===== config.mk =====
export PLATFORM = ihp-sg13g2
export DESIGN_NAME = uart_rx
export DESIGN_NICKNAME = d
export VERILOG_FILES = /design/src/rtl/uart_pkg.sv /design/src/rtl/uart_baud_tick.sv /design/src/rtl/uart_rx.sv
export SDC_FILE = /design/constraint.sdc
export NUM_CORES = 1
export LEC_CHECK = 0
export BUFFER_PORTS_ARGS = -buffer_cell sg13g2_buf_2
export CORE_ASPECT_RATIO = 1.1
export CORE_MARGIN = 25
export CORE_UTILIZATION = 40
export DETAILED_ROUTE_END_ITERATION = 7
export PLACE_DENSITY_LB_ADDON = 0.15
export SLEW_MARGIN = 0
export SYNTH_ARGS = -nofsm -noshare
export SYNTH_HDL_FRONTEND = slang
export SYNTH_SLANG_ARGS = --single-unit

===== constraint.sdc =====
create_clock -name clk -period 1.2 [get_ports clk]
set_input_delay 0.12 -clock clk [delete_from_list [all_inputs] [get_ports clk]]
set_output_delay 0.12 -clock clk [all_outputs]
set_load 0.02 [all_outputs]

===== src/rtl/uart_pkg.sv =====
// Shared UART types and line levels, used by the receiver and the planned transmitter.
package uart_pkg;

  typedef enum logic [2:0] {IDLE, START, DATA, PARITY, STOP} uart_rx_state_e;

  localparam logic UART_IDLE_LEVEL  = 1'b1;
  localparam logic UART_START_LEVEL = 1'b0;

endpackage


===== src/rtl/uart_baud_tick.sv =====
// Oversample tick generator: one-clock pulse every CLK_DIV clocks.
module uart_baud_tick #(
  parameter int CLK_DIV = 4
) (
  input  logic clk,
  input  logic rst_n,
  output logic tick
);

  localparam int CW = (CLK_DIV > 1) ? $clog2(CLK_DIV) : 1;

  logic [CW-1:0] cnt;

  assign tick = (cnt == CW'(CLK_DIV - 1));

  always_ff @(posedge clk or negedge rst_n) begin
    if (!rst_n) begin
      cnt <= '0;
    end else if (tick) begin
      cnt <= '0;
    end else begin
      cnt <= cnt + 1'b1;
    end
  end

endmodule


===== src/rtl/uart_rx.sv =====
// Oversampling UART receiver with valid/ready output and sticky overrun.
// Optional parity checking is enabled by defining UART_RX_PARITY_EN.
module uart_rx
  import uart_pkg::*;
#(
  parameter int CLK_DIV    = 4,
  parameter int OVERSAMPLE = 16,
  parameter int DATA_BITS  = 8,
  parameter int STOP_BITS  = 1,
  parameter int PARITY_ODD = 0
) (
  input  logic                 clk,
  input  logic                 rst_n,
  input  logic                 rx,
  output logic [DATA_BITS-1:0] rx_data,
  output logic                 rx_valid,
  input  logic                 rx_ready,
  output logic                 frame_err,
  output logic                 parity_err,
  output logic                 overrun
);

  localparam int SW = $clog2(OVERSAMPLE);
  localparam logic [SW-1:0] S_MID  = SW'(OVERSAMPLE / 2 - 1);
  localparam logic [SW-1:0] S_LAST = SW'(OVERSAMPLE - 1);

  if (CLK_DIV < 1 || OVERSAMPLE < 4 || (OVERSAMPLE % 2) != 0 || DATA_BITS < 5 ||
      DATA_BITS > 9 || STOP_BITS < 1 || STOP_BITS > 2 || PARITY_ODD < 0 || PARITY_ODD > 1)
  begin : g_bad_params
    $error("uart_rx: illegal parameter set");
  end

  logic                 rx_p0, rx_p1, rxs, prev_rxs, tick, done, ferr_q;
  logic [SW-1:0]        s_cnt;
  logic [3:0]           b_cnt;
  logic [DATA_BITS-1:0] shift;
  uart_rx_state_e       state;

`ifdef UART_RX_PARITY_EN
  logic perr_q;

  function automatic logic parity_bad(input logic [DATA_BITS-1:0] d, input logic p);
    return (^d ^ p) != 1'(PARITY_ODD);
  endfunction
`endif

  uart_baud_tick #(.CLK_DIV(CLK_DIV)) u_tick (
    .clk   (clk),
    .rst_n (rst_n),
    .tick  (tick)
  );

  // Synchronizer: rx -> rx_p0 -> rx_p1 (= rxs)
  always_ff @(posedge clk or negedge rst_n) begin
    if (!rst_n) begin
      rx_p0 <= UART_IDLE_LEVEL;
      rx_p1 <= UART_IDLE_LEVEL;
    end else begin
      rx_p0 <= rx;
      rx_p1 <= rx_p0;
    end
  end

  assign rxs = rx_p1;

  // Data shift register, LSB arrives first so samples enter at the MSB
  always_ff @(posedge clk) begin
    if (tick && state == DATA && s_cnt == S_LAST) begin
      shift <= {rxs, shift[DATA_BITS-1:1]};
    end
  end

  // Frame FSM, advances on oversample ticks only
  always_ff @(posedge clk or negedge rst_n) begin
    if (!rst_n) begin
      state    <= IDLE;
      s_cnt    <= '0;
      b_cnt    <= '0;
      prev_rxs <= UART_IDLE_LEVEL;
      ferr_q   <= 1'b0;
      done     <= 1'b0;
`ifdef UART_RX_PARITY_EN
      perr_q   <= 1'b0;
`endif
    end else begin
      done <= 1'b0;
      if (tick) begin
        prev_rxs <= rxs;
        case (state)
          IDLE: begin
            // Edge-triggered so a line held low (break) cannot re-arm
            if (prev_rxs == UART_IDLE_LEVEL && rxs == UART_START_LEVEL) begin
              s_cnt  <= '0;
              b_cnt  <= '0;
              ferr_q <= 1'b0;
`ifdef UART_RX_PARITY_EN
              perr_q <= 1'b0;
`endif
              state  <= START;
            end
          end
          START: begin
            if (s_cnt == S_MID) begin
              s_cnt <= '0;
              state <= (rxs == UART_START_LEVEL) ? DATA : IDLE;
            end else begin
              s_cnt <= s_cnt + 1'b1;
            end
          end
          DATA: begin
            if (s_cnt == S_LAST) begin
              s_cnt <= '0;
              if (b_cnt == 4'(DATA_BITS - 1)) begin
                b_cnt <= '0;
`ifdef UART_RX_PARITY_EN
                state <= PARITY;
`else
                state <= STOP;
`endif
              end else begin
                b_cnt <= b_cnt + 1'b1;
              end
            end else begin
              s_cnt <= s_cnt + 1'b1;
            end
          end
`ifdef UART_RX_PARITY_EN
          PARITY: begin
            if (s_cnt == S_LAST) begin
              s_cnt  <= '0;
              perr_q <= parity_bad(shift, rxs);
              state  <= STOP;
            end else begin
              s_cnt <= s_cnt + 1'b1;
            end
          end
`endif
          STOP: begin
            if (s_cnt == S_LAST) begin
              s_cnt <= '0;
              if (rxs != UART_IDLE_LEVEL) ferr_q <= 1'b1;
              if (b_cnt == 4'(STOP_BITS - 1)) begin
                b_cnt <= '0;
                done  <= 1'b1;
                state <= IDLE;
              end else begin
                b_cnt <= b_cnt + 1'b1;
              end
            end else begin
              s_cnt <= s_cnt + 1'b1;
            end
          end
          default: state <= IDLE;
        endcase
      end
    end
  end

  // Output holding register with valid/ready handshake
  always_ff @(posedge clk or negedge rst_n) begin
    if (!rst_n) begin
      rx_data   <= '0;
      rx_valid  <= 1'b0;
      frame_err <= 1'b0;
      overrun   <= 1'b0;
`ifdef UART_RX_PARITY_EN
      parity_err <= 1'b0;
`endif
    end else if (done) begin
      rx_data   <= shift;
      frame_err <= ferr_q;
      rx_valid  <= 1'b1;
`ifdef UART_RX_PARITY_EN
      parity_err <= perr_q;
`endif
      if (rx_valid && !rx_ready) overrun <= 1'b1;
    end else if (rx_valid && rx_ready) begin
      rx_valid <= 1'b0;
    end
  end

`ifndef UART_RX_PARITY_EN
  assign parity_err = 1'b0;
`endif

endmodule


### After elaboration in Yosys (flattened, before gate mapping)

Cells that the tools add are included.

* add/sub/neg operators: 3
* equal/unequal tests: 14
* bitwise gates (word level): 1
* muxes and demuxes: 28
* reduce and logical (&&, ||, !) cells: 18

Operators with widths (number)
* 2-to-1 mux 4 bit: 7
* case mux 4 bit (3 select lines): 2
* 2-to-1 mux 3 bit: 6
* case mux 3 bit (4 select lines): 1
* != test 2 bit, second input constant: 5
* AND reduction 5 bit: 2
* 2-to-1 mux 1 bit: 9
* adder 4 x 1 -> 4 bit, second input constant: 2
* equality test 4 x 3 -> 1 bit, second input constant: 2
* AND reduction 7 bit: 1
* nonzero test 3 bit: 2
* logical AND 1 bit: 5
* equality test 4 bit, second input constant: 1
* logical NOT 4 bit: 1
* 2-to-1 mux 2 bit: 2
* != test 2 x 1 -> 1 bit, second input constant: 2
* nonzero test 2 bit: 2
* equality test 3 x 1 -> 1 bit, second input constant: 1
* equality test 3 x 2 -> 1 bit, second input constant: 1
* equality test 3 bit, second input constant: 1
* logical NOT 3 bit: 1
* AND reduction 3 bit: 1
* adder 2 x 1 -> 2 bit, second input constant: 1
* equality test 2 bit, second input constant: 1
* 5 further kinds: 5

* word-level logic and storage cells: 78
* register bits after elaboration: 37
* output and inout port bits: 12

### Depth between registers and ports, before layout

Gate-level depths: netlist of the first run.

* depth after elaboration: 5
* depth in mapped cells: 6
* gate-level depth less buffers: 5

### Cells and area by module

From an unflattened synthesis of the first run, not the netlist that was laid out.

* cell total of the unflattened synthesis: 169
* area, all modules: 3251.1 um2

Modules (own cells, without submodules)
* uart_rx: cells an instance 164, instances 1, area each 3124.1 um2
* uart_baud_tick: cells an instance 5, instances 1, area each 127.0 um2

### Least setup slack after synthesis of the first run

Ideal clock, no wire load.

* kind: register to register
* start point: register s_cnt[1]
* end point: register shift[0]
* setup slack: -0.007 ns
* buffers on the path: 0
* setup time: 0.122 ns
* cell stages (with the launch flop): 4
* arrival: 1.085 ns
* data required time: 1.078 ns
* path through: dfrbpq_1 nand4_1 nor4_2 mux2_1

* word-level cells in the longest chain between the ends: 2

RTL lines
* start: declaration: RTL line uart_rx.sv:34 `logic [SW-1:0] s_cnt;`
* start signal: assignment: RTL line uart_rx.sv:107 `s_cnt <= s_cnt + 1'b1;`
* start signal: assignment: RTL line uart_rx.sv:124 `s_cnt <= s_cnt + 1'b1;`
* start signal: assignment: RTL line uart_rx.sv:150 `s_cnt <= s_cnt + 1'b1;`
* equality test 4 bit: RTL line uart_rx.sv:68 `if (tick && state == DATA && s_cnt == S_LAST) begin`
* logical AND 1 bit: RTL line uart_rx.sv:68
* end signal: assignment: RTL line uart_rx.sv:69 `shift <= {rxs, shift[DATA_BITS-1:1]};`
* end: declaration: RTL line uart_rx.sv:36 `logic [DATA_BITS-1:0] shift;`

Every way passes these cells.
A chain may end at the register's enable or synchronous reset.

### Worst setup path in the final report of the first run

* start point: register b_cnt[1]
* end point: register state[1]

* word-level cells in the longest chain between the ends: 3
* elaborated cells on any way between the ends: 5
* those cells by class: eq/ne (3); reduce/logical (2)

RTL lines
* start: declaration: RTL line uart_rx.sv:35 `logic [3:0] b_cnt;`
* start signal: assignment: RTL line uart_rx.sv:121 `b_cnt <= b_cnt + 1'b1;`
* start signal: assignment: RTL line uart_rx.sv:147 `b_cnt <= b_cnt + 1'b1;`
* equality test 4 x 3 -> 1 bit / logical NOT 4 bit (equally long branches): RTL line uart_rx.sv:113, uart_rx.sv:142
* != test 2 x 1 -> 1 bit (no source line) / != test 2 bit (equally long branches)
* AND reduction 7 bit (no source line) (*)
* end signal: assignment: RTL line uart_rx.sv:105 `state <= (rxs == UART_START_LEVEL) ? DATA : IDLE;`
* end: declaration: RTL line uart_rx.sv:37 `uart_rx_state_e state;`

Mark *: on every way between the ends. The rest lies on a longest branch, timed or not.

==> results of run 1 <==
-- logic make-up (layout without fill, tap and decap cells) --
kind of cell	Yosys count	count (layout)	synth area share (%)
other cells	2	9	0.463
xor+xnor	2	2	0.926
buf+inv	14	58	2.84
simple gates	58	58	17.0
compound gates	30	30	9.32
flops	37	37	57.8
mux	20	20	11.6
-- worst max-delay path, cell delays in order, from the launching register on --
cell	delay, ps
dfrbpq_1	210
or4_1	240
o21ai_1	100
a21o_1	120
nand4_1	170
mux2_1	180
-- sequential cells by signal (all words and copies together), names as in the netlist --
name and cells:
rx_p1 1, s_cnt 4, overrun 1, frame_err 1, prev_rxs 1, rx_p0 1, b_cnt 4, shift 8
rx_data 8, state 3, rx_valid 1, u_tick.cnt 2, done 1, ferr_q 1
-- per-layer routing --
layer / up-vias / share of wire, %
Metal1: 693 / -
Metal2: 559 / 55
Metal3: 24 / 43
Metal4: 0 / 1.7
Metal5: - / 0
-- where the power goes --
group / internal (mW) / total (mW) / switching (mW)
clock: 0.282 / 0.557 / 0.275
sequential: 1.77 / 1.82 / 0.0446
combinational: 0.165 / 0.405 / 0.240
-- stage by stage --
step / util (%) / hold WS [ps] / instances
final: 47.5 / 107 / 214
after global routing: 47.5 / 83.2 / 214
after CTS: 47.4 / 95.6 / 213
after detailed placement: 45.3 / 186 / 200
after global placement: 45.3 / 187 / 200
after floorplan: - / 171 / 170
-- layout make-up --
type | count | area (um^2) | share of cell area, %
clock buffer | 9 | 131 | 3.63
clock inverter | 3 | 16.3 | 0.453
inverter | 8 | 43.5 | 1.21
multi-input combinational | 110 | 1220 | 33.8
sequential | 37 | 1810 | 50.3
tie | 9 | 65.3 | 1.81
timing repair buffer | 38 | 316 | 8.77
-- worst min-delay path by stage --
stage | startpoint | endpoint | slack [ps] | depth (start not counted)
global placement | rx_p0 | rx_p1 | 190 | 0
finish | rx_ready | rx_valid | 110 | 3
global route | rx_ready | rx_valid | 80 | 3
floorplan | rx | rx_p0 | 170 | 1
detailed placement | rx_p0 | rx_p1 | 190 | 0
CTS | rx_ready | rx_valid | 100 | 3
-- cells in the mapped netlist (3+ instances only) --
cell,number
nand3_1,6
nor2_1,9
o21ai_1,11
nor2b_1,8
nand2b_1,5
nand4_1,4
a21oi_1,12
inv_1,8
mux2_1,20
buf_1,5
dfrbpq_1,37
nand2_1,10
a21o_1,4
nor3_1,4
a22oi_1,3
nor4_1,4
-- what timing repair did --
| action | in CTS | in global routing |
|---|---|---|
| hold buffers | 1 | 0 |
| endpoints found under the hold margin | 1 | 0 |
| endpoints found under the setup margin | 0 | 2 |
| setup buffers | 0 | 1 |
| gates resized for setup | 0 | 1 |
==> impl_table.tex, run 1 <==
\begin{tabular}{lr}
\hline
Metric & Value \\
\hline
\multicolumn{2}{l}{\textbf{Timing}} \\
Slew at the pin closest to its max-slew limit & 252 ps \\
Max-slew violations & 0 \\
Setup slack after layout & 57.0 ps \\
Setup repair after global routing missed its margin & false \\
Fmax & 875 MHz \\
Relative max-transition margin & 89.9\% \\
Fraction of the cycle the final worst path needs & 95.2\% \\
Total Negative Setup Slacks & 0 ps \\
Final Skew & 4.26 ps \\
Hold Vio Cnt, Final & 0 \\
Final critical delay including setup and external delays & 1140 ps \\
Setup violation total in the final timing report & 0 \\
Pins over their fanout limit & 0 \\
\multicolumn{2}{l}{\textbf{Placement}} \\
Placement-stage cell area & 3430 um\^{}2 \\
Setup slack at placement & 61.2 ps \\
HPWL after detailed placement & 3.76 mm \\
Routability-driven placement congestion ratio & 0.492 \\
Number of port buffers & 14 \\
\multicolumn{2}{l}{\textbf{Outcome}} \\
Status & complete, no violations \\
\multicolumn{2}{l}{\textbf{Worst setup path}} \\
Worst Path Max Fanout & 4 \\
Terminus of the critical flop-to-flop path & state[1] \\
Startpoint of the lowest-slack register-to-register path & b\_cnt[1] \\
Data arrival time of the worst path & 1250 ps \\
Required time reported for the critical path endpoint & 1310 ps \\
Type of origin of the critical path & register \\
Class of the most critical setup path & reg2reg \\
Last element of the critical path & state[1] \\
Slack of the worst reg-to-reg path & 60 ps \\
Worst setup path startpoint & b\_cnt[1] \\
Worst Reg2Reg Path Length in Cells & 5 \\
Nature of the critical path endpoint & register \\
\multicolumn{2}{l}{\textbf{Drt}} \\
Metal3 WL & 2.14 mm \\
Number of iterations in the first detailed-routing pass & 4 \\
Final routed DRC violation total & 0 \\
Routed wire length on Metal4 & 86 um \\
Vias/cell & 5.96 \\
Detailed-route via count & 1276 \\
Initial DRC Count & 116 \\
Per-cell routed wire length & 23.3 um \\
Post-DRT Antenna Nets & 0 \\
Detailed-route wire length & 4.98 mm \\
Wire length on Metal2 & 2.76 mm \\
\multicolumn{2}{l}{\textbf{Pwr}} \\
Total power density per cell area & 772 nW/um\^{}2 \\
Static Leakage & 265 nW \\
Total chip power & 2.78 mW \\
IR Drop Worst-Case VDD & 0.00544 V \\
\multicolumn{2}{l}{\textbf{Synthesis}} \\
Syn Std Cell Area & 3130 um\^{}2 \\
Number of different library cells in the post-synthesis netlist & 26 \\
Count of yosys warnings during synthesis & 1 \\
Main flop type after synthesis & dfrbpq\_1 \\
Synthesized instance count & 163 \\
Leading cell types by total area after synthesis & dfrbpq\_1 (58\%), mux2\_1 (12\%), a21oi\_1 (3.5\%) \\
Post-synthesis register bit count & 37 \\
Area share of the largest cell type after synthesis & 57.8\% \\
Cell taking the most area after synthesis & dfrbpq\_1 \\
Syn avg cell area & 19.2 um\^{}2 \\
Share of the yosys chip area belonging to registers & 57.8\% \\
\multicolumn{2}{l}{\textbf{Clock tree}} \\
Worst skew pair latency & 230 ps \\
Clock input transition at the sequential cells of the worst setup and hold paths & 40 ps \\
Clock tree buffer depth & 2 \\
CTS tree & built \\
Buffer cell driving the clock tree root & buf\_4 \\
Num Clock Sinks & 37 \\
TritonCTS buffer count & 9 \\
Number of levels the H-tree was split into & 3 \\
\multicolumn{2}{l}{\textbf{Final layout}} \\
Share of final-layout standard cells stronger than drive strength 1 & 12.6\% \\
Leading cell type in the layout, fill and taps excluded & dfrbpq\_1 \\
Area growth from synthesis to layout & 14.9\% \\
Count of nets after finishing & 217 \\
Cell area after layout & 3600 um\^{}2 \\
Total of fill cells in the finished design & 443 \\
Highest-count cells in the layout ignoring fill and taps & dfrbpq\_1 (37), mux2\_1 (20), buf\_1 (20) \\
Diodes inserted & 0 \\
\multicolumn{2}{l}{\textbf{Global route}} \\
Pin count of the biggest net entering global routing & 9 \\
Metal2 demand-to-capacity share in global routing & 10.5\% \\
Global route overflow & 0 \\
Metal4 global-route usage & 0\% \\
Global-route Metal3 utilization & 6.13\% \\
Via count of the first global-routing pass & 1344 \\
Peak-usage layer in the global routing report & Metal2 \\
Antenna violations before repair & 0 \\
Wire length of the first global-routing pass & 8.30 mm \\
Overall Global Routing Usage & 4.04\% \\
\multicolumn{2}{l}{\textbf{Die}} \\
Number of top-level design ports & 16 \\
\# Taps & 0 \\
Core region area & 7580 um\^{}2 \\
Chip width & 134 um \\
Area of the die & 19200 um\^{}2 \\
Cell row count & 24 \\
Initial core utilization & 41.4\% \\
Die outline height & 143 um \\
\multicolumn{2}{l}{\textbf{Worst hold path}} \\
Worst min-delay path category & in2reg \\
\multicolumn{2}{l}{\textbf{Job}} \\
Number of maximum-capacitance violations & 0 \\
\hline
\end{tabular}
(Power assumes the default switching activity.)
==> run 2: changes to the inputs <==
--- a/config.mk
+++ b/config.mk
@@ -5,13 +5,14 @@
 export SDC_FILE = /design/constraint.sdc
 export NUM_CORES = 1
 export LEC_CHECK = 0
+export ABC_AREA = 1
 export BUFFER_PORTS_ARGS = -buffer_cell sg13g2_buf_2
 export CORE_ASPECT_RATIO = 1.1
 export CORE_MARGIN = 25
 export CORE_UTILIZATION = 40
 export DETAILED_ROUTE_END_ITERATION = 7
 export PLACE_DENSITY_LB_ADDON = 0.15
-export SLEW_MARGIN = 0
+export SLEW_MARGIN = 15
 export SYNTH_ARGS = -nofsm -noshare
 export SYNTH_HDL_FRONTEND = slang
 export SYNTH_SLANG_ARGS = --single-unit
==> run 2 against run 1 <==
  * Worst setup slack better by 51 ps
  * Register-to-register slack better by 50 ps
  * Non-clock buffer count down 12
  * Via count down 3.3%
  * Worst hold slack better by 16 ps
  * Largest power group unchanged
  * Highest routed layer unchanged
==> impl_table.tex, run 2 <==
\begin{tabular}{lr}
\hline
Metric & Value \\
\hline
\multicolumn{2}{l}{\textbf{Clock tree}} \\
CTS tree & built \\
TritonCTS buffer count & 9 \\
Number of gates resized after CTS & 0 \\
Num Clock Sinks & 37 \\
Clock input transition at the sequential cells of the worst setup and hold paths & 40 ps \\
Clock tree buffer depth & 2 \\
Number of levels the H-tree was split into & 3 \\
Worst skew pair latency & 220 ps \\
Buffer cell driving the clock tree root & buf\_4 \\
\multicolumn{2}{l}{\textbf{Synthesis}} \\
Count of yosys warnings during synthesis & 1 \\
Number of different library cells in the post-synthesis netlist & 27 \\
Post-synthesis register bit count & 37 \\
Syn Std Cell Area & 3120 um\^{}2 \\
Cell types with the highest counts after synthesis & nand2\_1 (38), dfrbpq\_1 (37), inv\_1 (23) \\
Cell taking the most area after synthesis & dfrbpq\_1 \\
Most common cell in the synthesized netlist & nand2\_1 \\
Synthesized instance count & 188 \\
Share of the yosys chip area belonging to registers & 58.0\% \\
Syn avg cell area & 16.6 um\^{}2 \\
Leading cell types by total area after synthesis & dfrbpq\_1 (58\%), nand2\_1 (8.8\%), o21ai\_1 (4.1\%) \\
Area share of the largest cell type after synthesis & 58.0\% \\
Main flop type after synthesis & dfrbpq\_1 \\
\multicolumn{2}{l}{\textbf{Placement}} \\
Routability-driven placement congestion ratio & 0.491 \\
HPWL after detailed placement & 3.48 mm \\
Number of port buffers & 14 \\
\multicolumn{2}{l}{\textbf{Drt}} \\
Initial DRC Count & 80 \\
Detailed-route wire length & 4.51 mm \\
Per-cell routed wire length & 19.8 um \\
Number of iterations in the first detailed-routing pass & 4 \\
Detailed-route via count & 1234 \\
Post-DRT Antenna Nets & 0 \\
Vias/cell & 5.41 \\
Final routed DRC violation total & 0 \\
\multicolumn{2}{l}{\textbf{Die}} \\
Area of the die & 19200 um\^{}2 \\
\# Taps & 0 \\
Chip width & 134 um \\
Cell row count & 24 \\
Core region area & 7580 um\^{}2 \\
Die outline height & 143 um \\
Number of top-level design ports & 16 \\
Initial core utilization & 41.2\% \\
\multicolumn{2}{l}{\textbf{Pwr}} \\
Static Leakage & 268 nW \\
Total power density per cell area & 751 nW/um\^{}2 \\
IR Drop Worst-Case VDD & 0.00424 V \\
\multicolumn{2}{l}{\textbf{Final layout}} \\
Share of final-layout standard cells stronger than drive strength 1 & 21.1\% \\
Diodes inserted & 0 \\
Highest-count cells in the layout ignoring fill and taps & nand2\_1 (38), dfrbpq\_1 (37), inv\_1 (26) \\
Utilization after layout & 46.2\% \\
Count of nets after finishing & 231 \\
Leading cell type in the layout, fill and taps excluded & nand2\_1 \\
Largest registers & rx\_data: 8 flops, shift: 8 flops \\
Area growth from synthesis to layout & 12.1\% \\
\multicolumn{2}{l}{\textbf{Worst setup path}} \\
Data arrival time of the worst path & 1200 ps \\
Type of origin of the critical path & register \\
CP max stage cell & dfrbpq\_1 \\
Critical Path Max Stage Delay & 250 ps \\
WP buf/inv & 4 \\
Slack of the worst reg-to-reg path & 110 ps \\
Class of the most critical setup path & reg2reg \\
Required time reported for the critical path endpoint & 1310 ps \\
Crit-path cells & inv\_4, nor3\_2, buf\_1, inv\_2, nand2\_2, inv\_1, nor3\_2, nand2\_1, nand2\_1 \\
Top delay family on crit path & simple AND/OR/NAND/NOR gates \\
Worst Path Max Fanout & 4 \\
Nature of the critical path endpoint & register \\
\multicolumn{2}{l}{\textbf{Timing}} \\
Max-slew violations & 0 \\
Final Skew & 7.15 ps \\
Total Negative Setup Slacks & 0 ps \\
Final critical delay including setup and external delays & 1090 ps \\
Fmax & 916 MHz \\
Relative max-transition margin & 89.6\% \\
Setup violation total in the final timing report & 0 \\
Fraction of the cycle the final worst path needs & 91.0\% \\
Pins over their fanout limit & 0 \\
Slew at the pin closest to its max-slew limit & 262 ps \\
Hold Vio Cnt, Final & 0 \\
Setup repair after global routing missed its margin & false \\
\multicolumn{2}{l}{\textbf{Global route}} \\
Wire length of the first global-routing pass & 7.44 mm \\
Overall Global Routing Usage & 3.58\% \\
Pin count of the biggest net entering global routing & 9 \\
Global route overflow & 0 \\
Via count of the first global-routing pass & 1255 \\
Antenna violations before repair & 0 \\
\multicolumn{2}{l}{\textbf{Job}} \\
Number of maximum-capacitance violations & 0 \\
\multicolumn{2}{l}{\textbf{Worst hold path}} \\
Worst min-delay path category & in2reg \\
\multicolumn{2}{l}{\textbf{Outcome}} \\
Status & complete, no violations \\
\hline
\end{tabular}
run 2: cell count changes after synthesis, moves of 5 or more:
cell,change
mux2_1,-16
nor2b_1,-6
nor2_1,+5
nand2_1,+28
inv_1,+15
nand2_2,+7
nor2_2,+5
run 2: layer usage:
layer | share of wire, % | global-route usage (%) | wire length (um) | vias up
Metal5 | 0 | 0 | 0 | -
Metal4 | 1.4 | 0 | 63 | 0
Metal3 | 46 | 5.96 | 2080 | 12
Metal2 | 53 | 8.66 | 2370 | 531
Metal1 | - | - | - | 691
run 2: report_power, final:
part	internal, mW	switching, mW	total [mW]
registers	1.76	0.0538	1.81
logic	0.0983	0.167	0.266
clock network	0.282	0.273	0.555
run 2: path summary, 6_finish.rpt:
| check | to | startpoint | depth (start not counted) |
|---|---|---|---|
| hold / removal | overrun | rx_ready | 4 |
| setup reg to reg | b_cnt[0] | state[1] | 9 |
| hold reg to reg | rx_p1 | rx_p0 | 0 |
| max in group asynchronous | rx_data[4] | rst_n | 2 |
| min in group asynchronous | b_cnt[1] | rst_n | 1 |
| setup / recovery | b_cnt[0] | state[1] | 9 |
run 2: cell type report:
cell class	instances	area (um^2)
Fill cell	453	4080
Sequential cell	37	1810
Multi-Input combinational cell	117	1080
Timing Repair Buffer	26	241
Inverter	27	158
Clock buffer	9	131
Tie cell	9	65.3
Clock inverter	3	16.3
run 2: stage by stage:
stage	power (mW)	area (um^2)	std cells	worst slack, ps	hold slack [ps]
floorplan	2.03	3170	195	283	171
global placement	2.09	3320	213	102	186
detailed placement	2.09	3320	213	97.1	184
CTS	2.65	3480	226	86.3	112
global route	2.75	3500	228	14.9	103
finish	2.63	3500	228	108	123
run 2: kinds of logic (layout without fill, tap and decap cells):
| kind of cell | Yosys count | after routing | share of synthesized area, % |
|---|---|---|---|
| buffers and inverters | 32 | 65 | 6.97 |
| AND/OR/NAND/NOR | 83 | 83 | 22.7 |
| multiplexers | 4 | 4 | 2.32 |
| XOR/XNOR | 3 | 3 | 1.39 |
| other | 2 | 9 | 0.465 |
| flip-flops | 37 | 37 | 58.0 |
| AO/OA/AOI/OAI | 27 | 27 | 8.13 |
run 2: repair_timing:
| action | 4_1_cts | 5_1_grt |
|---|---|---|
| hold buffers | 1 | 0 |
| hold endpoints to repair | 1 | 0 |
| setup buffers | 0 | 2 |
| endpoints found under the setup margin | 0 | 4 |
run 2: worst register-to-register path, delay by kind of cell (launching register included):
kind                   cells  stage delay, ps
and+or+nand+nor            5             450
buffers and inverters      4             290
DFF                        1             250
==> run 3: changes to the inputs <==
--- a/config.mk
+++ b/config.mk
@@ -7,8 +7,8 @@
 export LEC_CHECK = 0
 export ABC_AREA = 1
 export BUFFER_PORTS_ARGS = -buffer_cell sg13g2_buf_2
+export CAP_MARGIN = 10
 export CORE_ASPECT_RATIO = 1.1
-export CORE_MARGIN = 25
 export CORE_UTILIZATION = 40
 export DETAILED_ROUTE_END_ITERATION = 7
 export PLACE_DENSITY_LB_ADDON = 0.15
==> run 3 against run 2 <==
  * Sequential cell count is the same
  * Fmax is 1.3% lower
  * Global-route usage increased by 0.99 points
  * Sequential power hardly changed
  * Power is 0.44% higher
  * Worst setup slack worse by 15 ps
  * Sequential share of layout area up 0.35 points
  * Largest cell class unchanged
  * Largest power group unchanged
==> impl_table.tex, run 3 (synthesis gave the netlist of run 2 again) <==
\begin{tabular}{lr}
\hline
Metric & Value \\
\hline
\multicolumn{2}{l}{\textbf{Placement}} \\
Setup slack at placement & 76.7 ps \\
Routability-driven placement congestion ratio & 0.465 \\
HPWL after detailed placement & 3.46 mm \\
Number of port buffers & 14 \\
\multicolumn{2}{l}{\textbf{Die}} \\
Chip width & 119 um \\
Cell row count & 24 \\
\# Taps & 0 \\
Die outline height & 128 um \\
Initial core utilization & 41.2\% \\
Core region area & 7580 um\^{}2 \\
Area of the die & 15200 um\^{}2 \\
Number of top-level design ports & 16 \\
\multicolumn{2}{l}{\textbf{Final layout}} \\
Diodes inserted & 0 \\
Utilization after layout & 45.9\% \\
Count of nets after finishing & 230 \\
Largest registers & rx\_data: 8 flops, shift: 8 flops \\
Area growth from synthesis to layout & 11.4\% \\
Total of fill cells in the finished design & 462 \\
Highest-count cells in the layout ignoring fill and taps & nand2\_1 (38), dfrbpq\_1 (37), inv\_1 (26) \\
Leading cell type in the layout, fill and taps excluded & nand2\_1 \\
Share of final-layout standard cells stronger than drive strength 1 & 19.8\% \\
\multicolumn{2}{l}{\textbf{Clock tree}} \\
Buffer cell driving the clock tree root & buf\_4 \\
TritonCTS buffer count & 9 \\
CTS tree & built \\
Worst skew pair latency & 230 ps \\
Clock tree buffer depth & 2 \\
Num Clock Sinks & 37 \\
Number of levels the H-tree was split into & 3 \\
Clock input transition at the sequential cells of the worst setup and hold paths & 40 ps \\
\multicolumn{2}{l}{\textbf{Timing}} \\
Final critical delay including setup and external delays & 1110 ps \\
Max-slew violations & 0 \\
Hold Vio Cnt, Final & 0 \\
Setup repair after global routing missed its margin & false \\
Setup slack after layout & 93.8 ps \\
Pins over their fanout limit & 0 \\
Total Negative Setup Slacks & 0 ps \\
Slew at the pin closest to its max-slew limit & 284 ps \\
Fraction of the cycle the final worst path needs & 92.2\% \\
Final Skew & 6.97 ps \\
Fmax & 904 MHz \\
Setup violation total in the final timing report & 0 \\
Relative max-transition margin & 88.7\% \\
\multicolumn{2}{l}{\textbf{Worst setup path}} \\
Last element of the critical path & state[2] \\
Worst Path Max Fanout & 6 \\
Terminus of the critical flop-to-flop path & state[2] \\
Class of the most critical setup path & reg2reg \\
Slack of the worst reg-to-reg path & 90 ps \\
Type of origin of the critical path & register \\
Nature of the critical path endpoint & register \\
Data arrival time of the worst path & 1210 ps \\
Worst setup path startpoint & state[1] \\
Worst Reg2Reg Path Length in Cells & 8 \\
Startpoint of the lowest-slack register-to-register path & state[1] \\
Required time reported for the critical path endpoint & 1310 ps \\
\multicolumn{2}{l}{\textbf{Drt}} \\
Vias/cell & 5.45 \\
Detailed-route wire length & 4.50 mm \\
Post-DRT Antenna Nets & 0 \\
Per-cell routed wire length & 19.8 um \\
Final routed DRC violation total & 0 \\
Detailed-route via count & 1237 \\
Number of iterations in the first detailed-routing pass & 4 \\
Initial DRC Count & 57 \\
\multicolumn{2}{l}{\textbf{Pwr}} \\
IR Drop Worst-Case VDD & 0.00846 V \\
Static Leakage & 268 nW \\
Total power density per cell area & 760 nW/um\^{}2 \\
\multicolumn{2}{l}{\textbf{Worst hold path}} \\
Hold path startpoint & rx\_ready \\
Worst min-delay path category & in2reg \\
\multicolumn{2}{l}{\textbf{Job}} \\
Number of maximum-capacitance violations & 0 \\
\multicolumn{2}{l}{\textbf{Global route}} \\
Wire length of the first global-routing pass & 7.42 mm \\
Via count of the first global-routing pass & 1294 \\
Global route overflow & 0 \\
Overall Global Routing Usage & 4.57\% \\
Antenna violations before repair & 0 \\
Pin count of the biggest net entering global routing & 9 \\
\multicolumn{2}{l}{\textbf{Outcome}} \\
Status & complete, no violations \\
\hline
\end{tabular}
run 3: cell count changes in the layout (fill, tap and decap cells not counted):
cell,change
buf_1,+2
buf_2,-1
buf_4,-2
run 3: timing repair:
item | 4_1_cts | 5_1_grt
hold endpoints to repair | 1 | 0
resized for setup | 0 | 1
hold buffers | 1 | 0
setup buffers | 0 | 1
setup endpoints to repair | 0 | 4
run 3: power by group:
group          internal (mW)  total (mW)  switching, mW
sequential              1.76        1.81         0.0562
clock                  0.282       0.561          0.279
combinational         0.0967       0.269          0.172
total                   2.13        2.64          0.507
run 3: through the flow:
step / instance area (um^2) / instances / hold slack (ps) / total power [mW]
after global placement: 3310 / 213 / 186 / 2.09
after detailed placement: 3310 / 213 / 185 / 2.10
after global routing: 3480 / 227 / 107 / 2.75
final: 3480 / 227 / 117 / 2.64
after CTS: 3470 / 226 / 102 / 2.67
after floorplan: 3170 / 195 / 171 / 2.03
run 3: area by class of cell:
cell class                      count  area [um^2]  area share, %
Inverter                           27          158           4.54
Timing Repair Buffer               25          218           6.26
Clock inverter                      3         16.3          0.469
Clock buffer                        9          131           3.76
Tie cell                            9         65.3           1.88
Sequential cell                    37         1810           52.1
Multi-Input combinational cell    117         1080           31.0
run 3: how the worst min path moves through the flow:
stage,to,slack [ps],depth (start not counted)
2_1_floorplan,rx_p0,170,1
4_1_cts,overrun,100,4
3_3_place_gp,rx_p1,190,0
3_5_place_dp,rx_p1,190,0
6_report,overrun,120,4
5_1_grt,overrun,110,4
run 3: layer usage:
layer | vias up | wire length, um | share of wire (%) | track usage, %
Metal1 | 685 | - | - | -
Metal2 | 541 | 2390 | 53 | 11.4
Metal3 | 11 | 2020 | 45 | 7.36
Metal4 | 0 | 86 | 1.9 | 0
Metal5 | - | 0 | 0 | 0
run 3: worst max-delay path, cell delays in order, from the launching register on:
cell and delay [ps]:
dfrbpq_1 260, inv_4 50, nor3_2 210, nor2_2 140
nor2_2 110, nor2_2 80, nand2_2 70, nand2_1 60
nand2_1 40
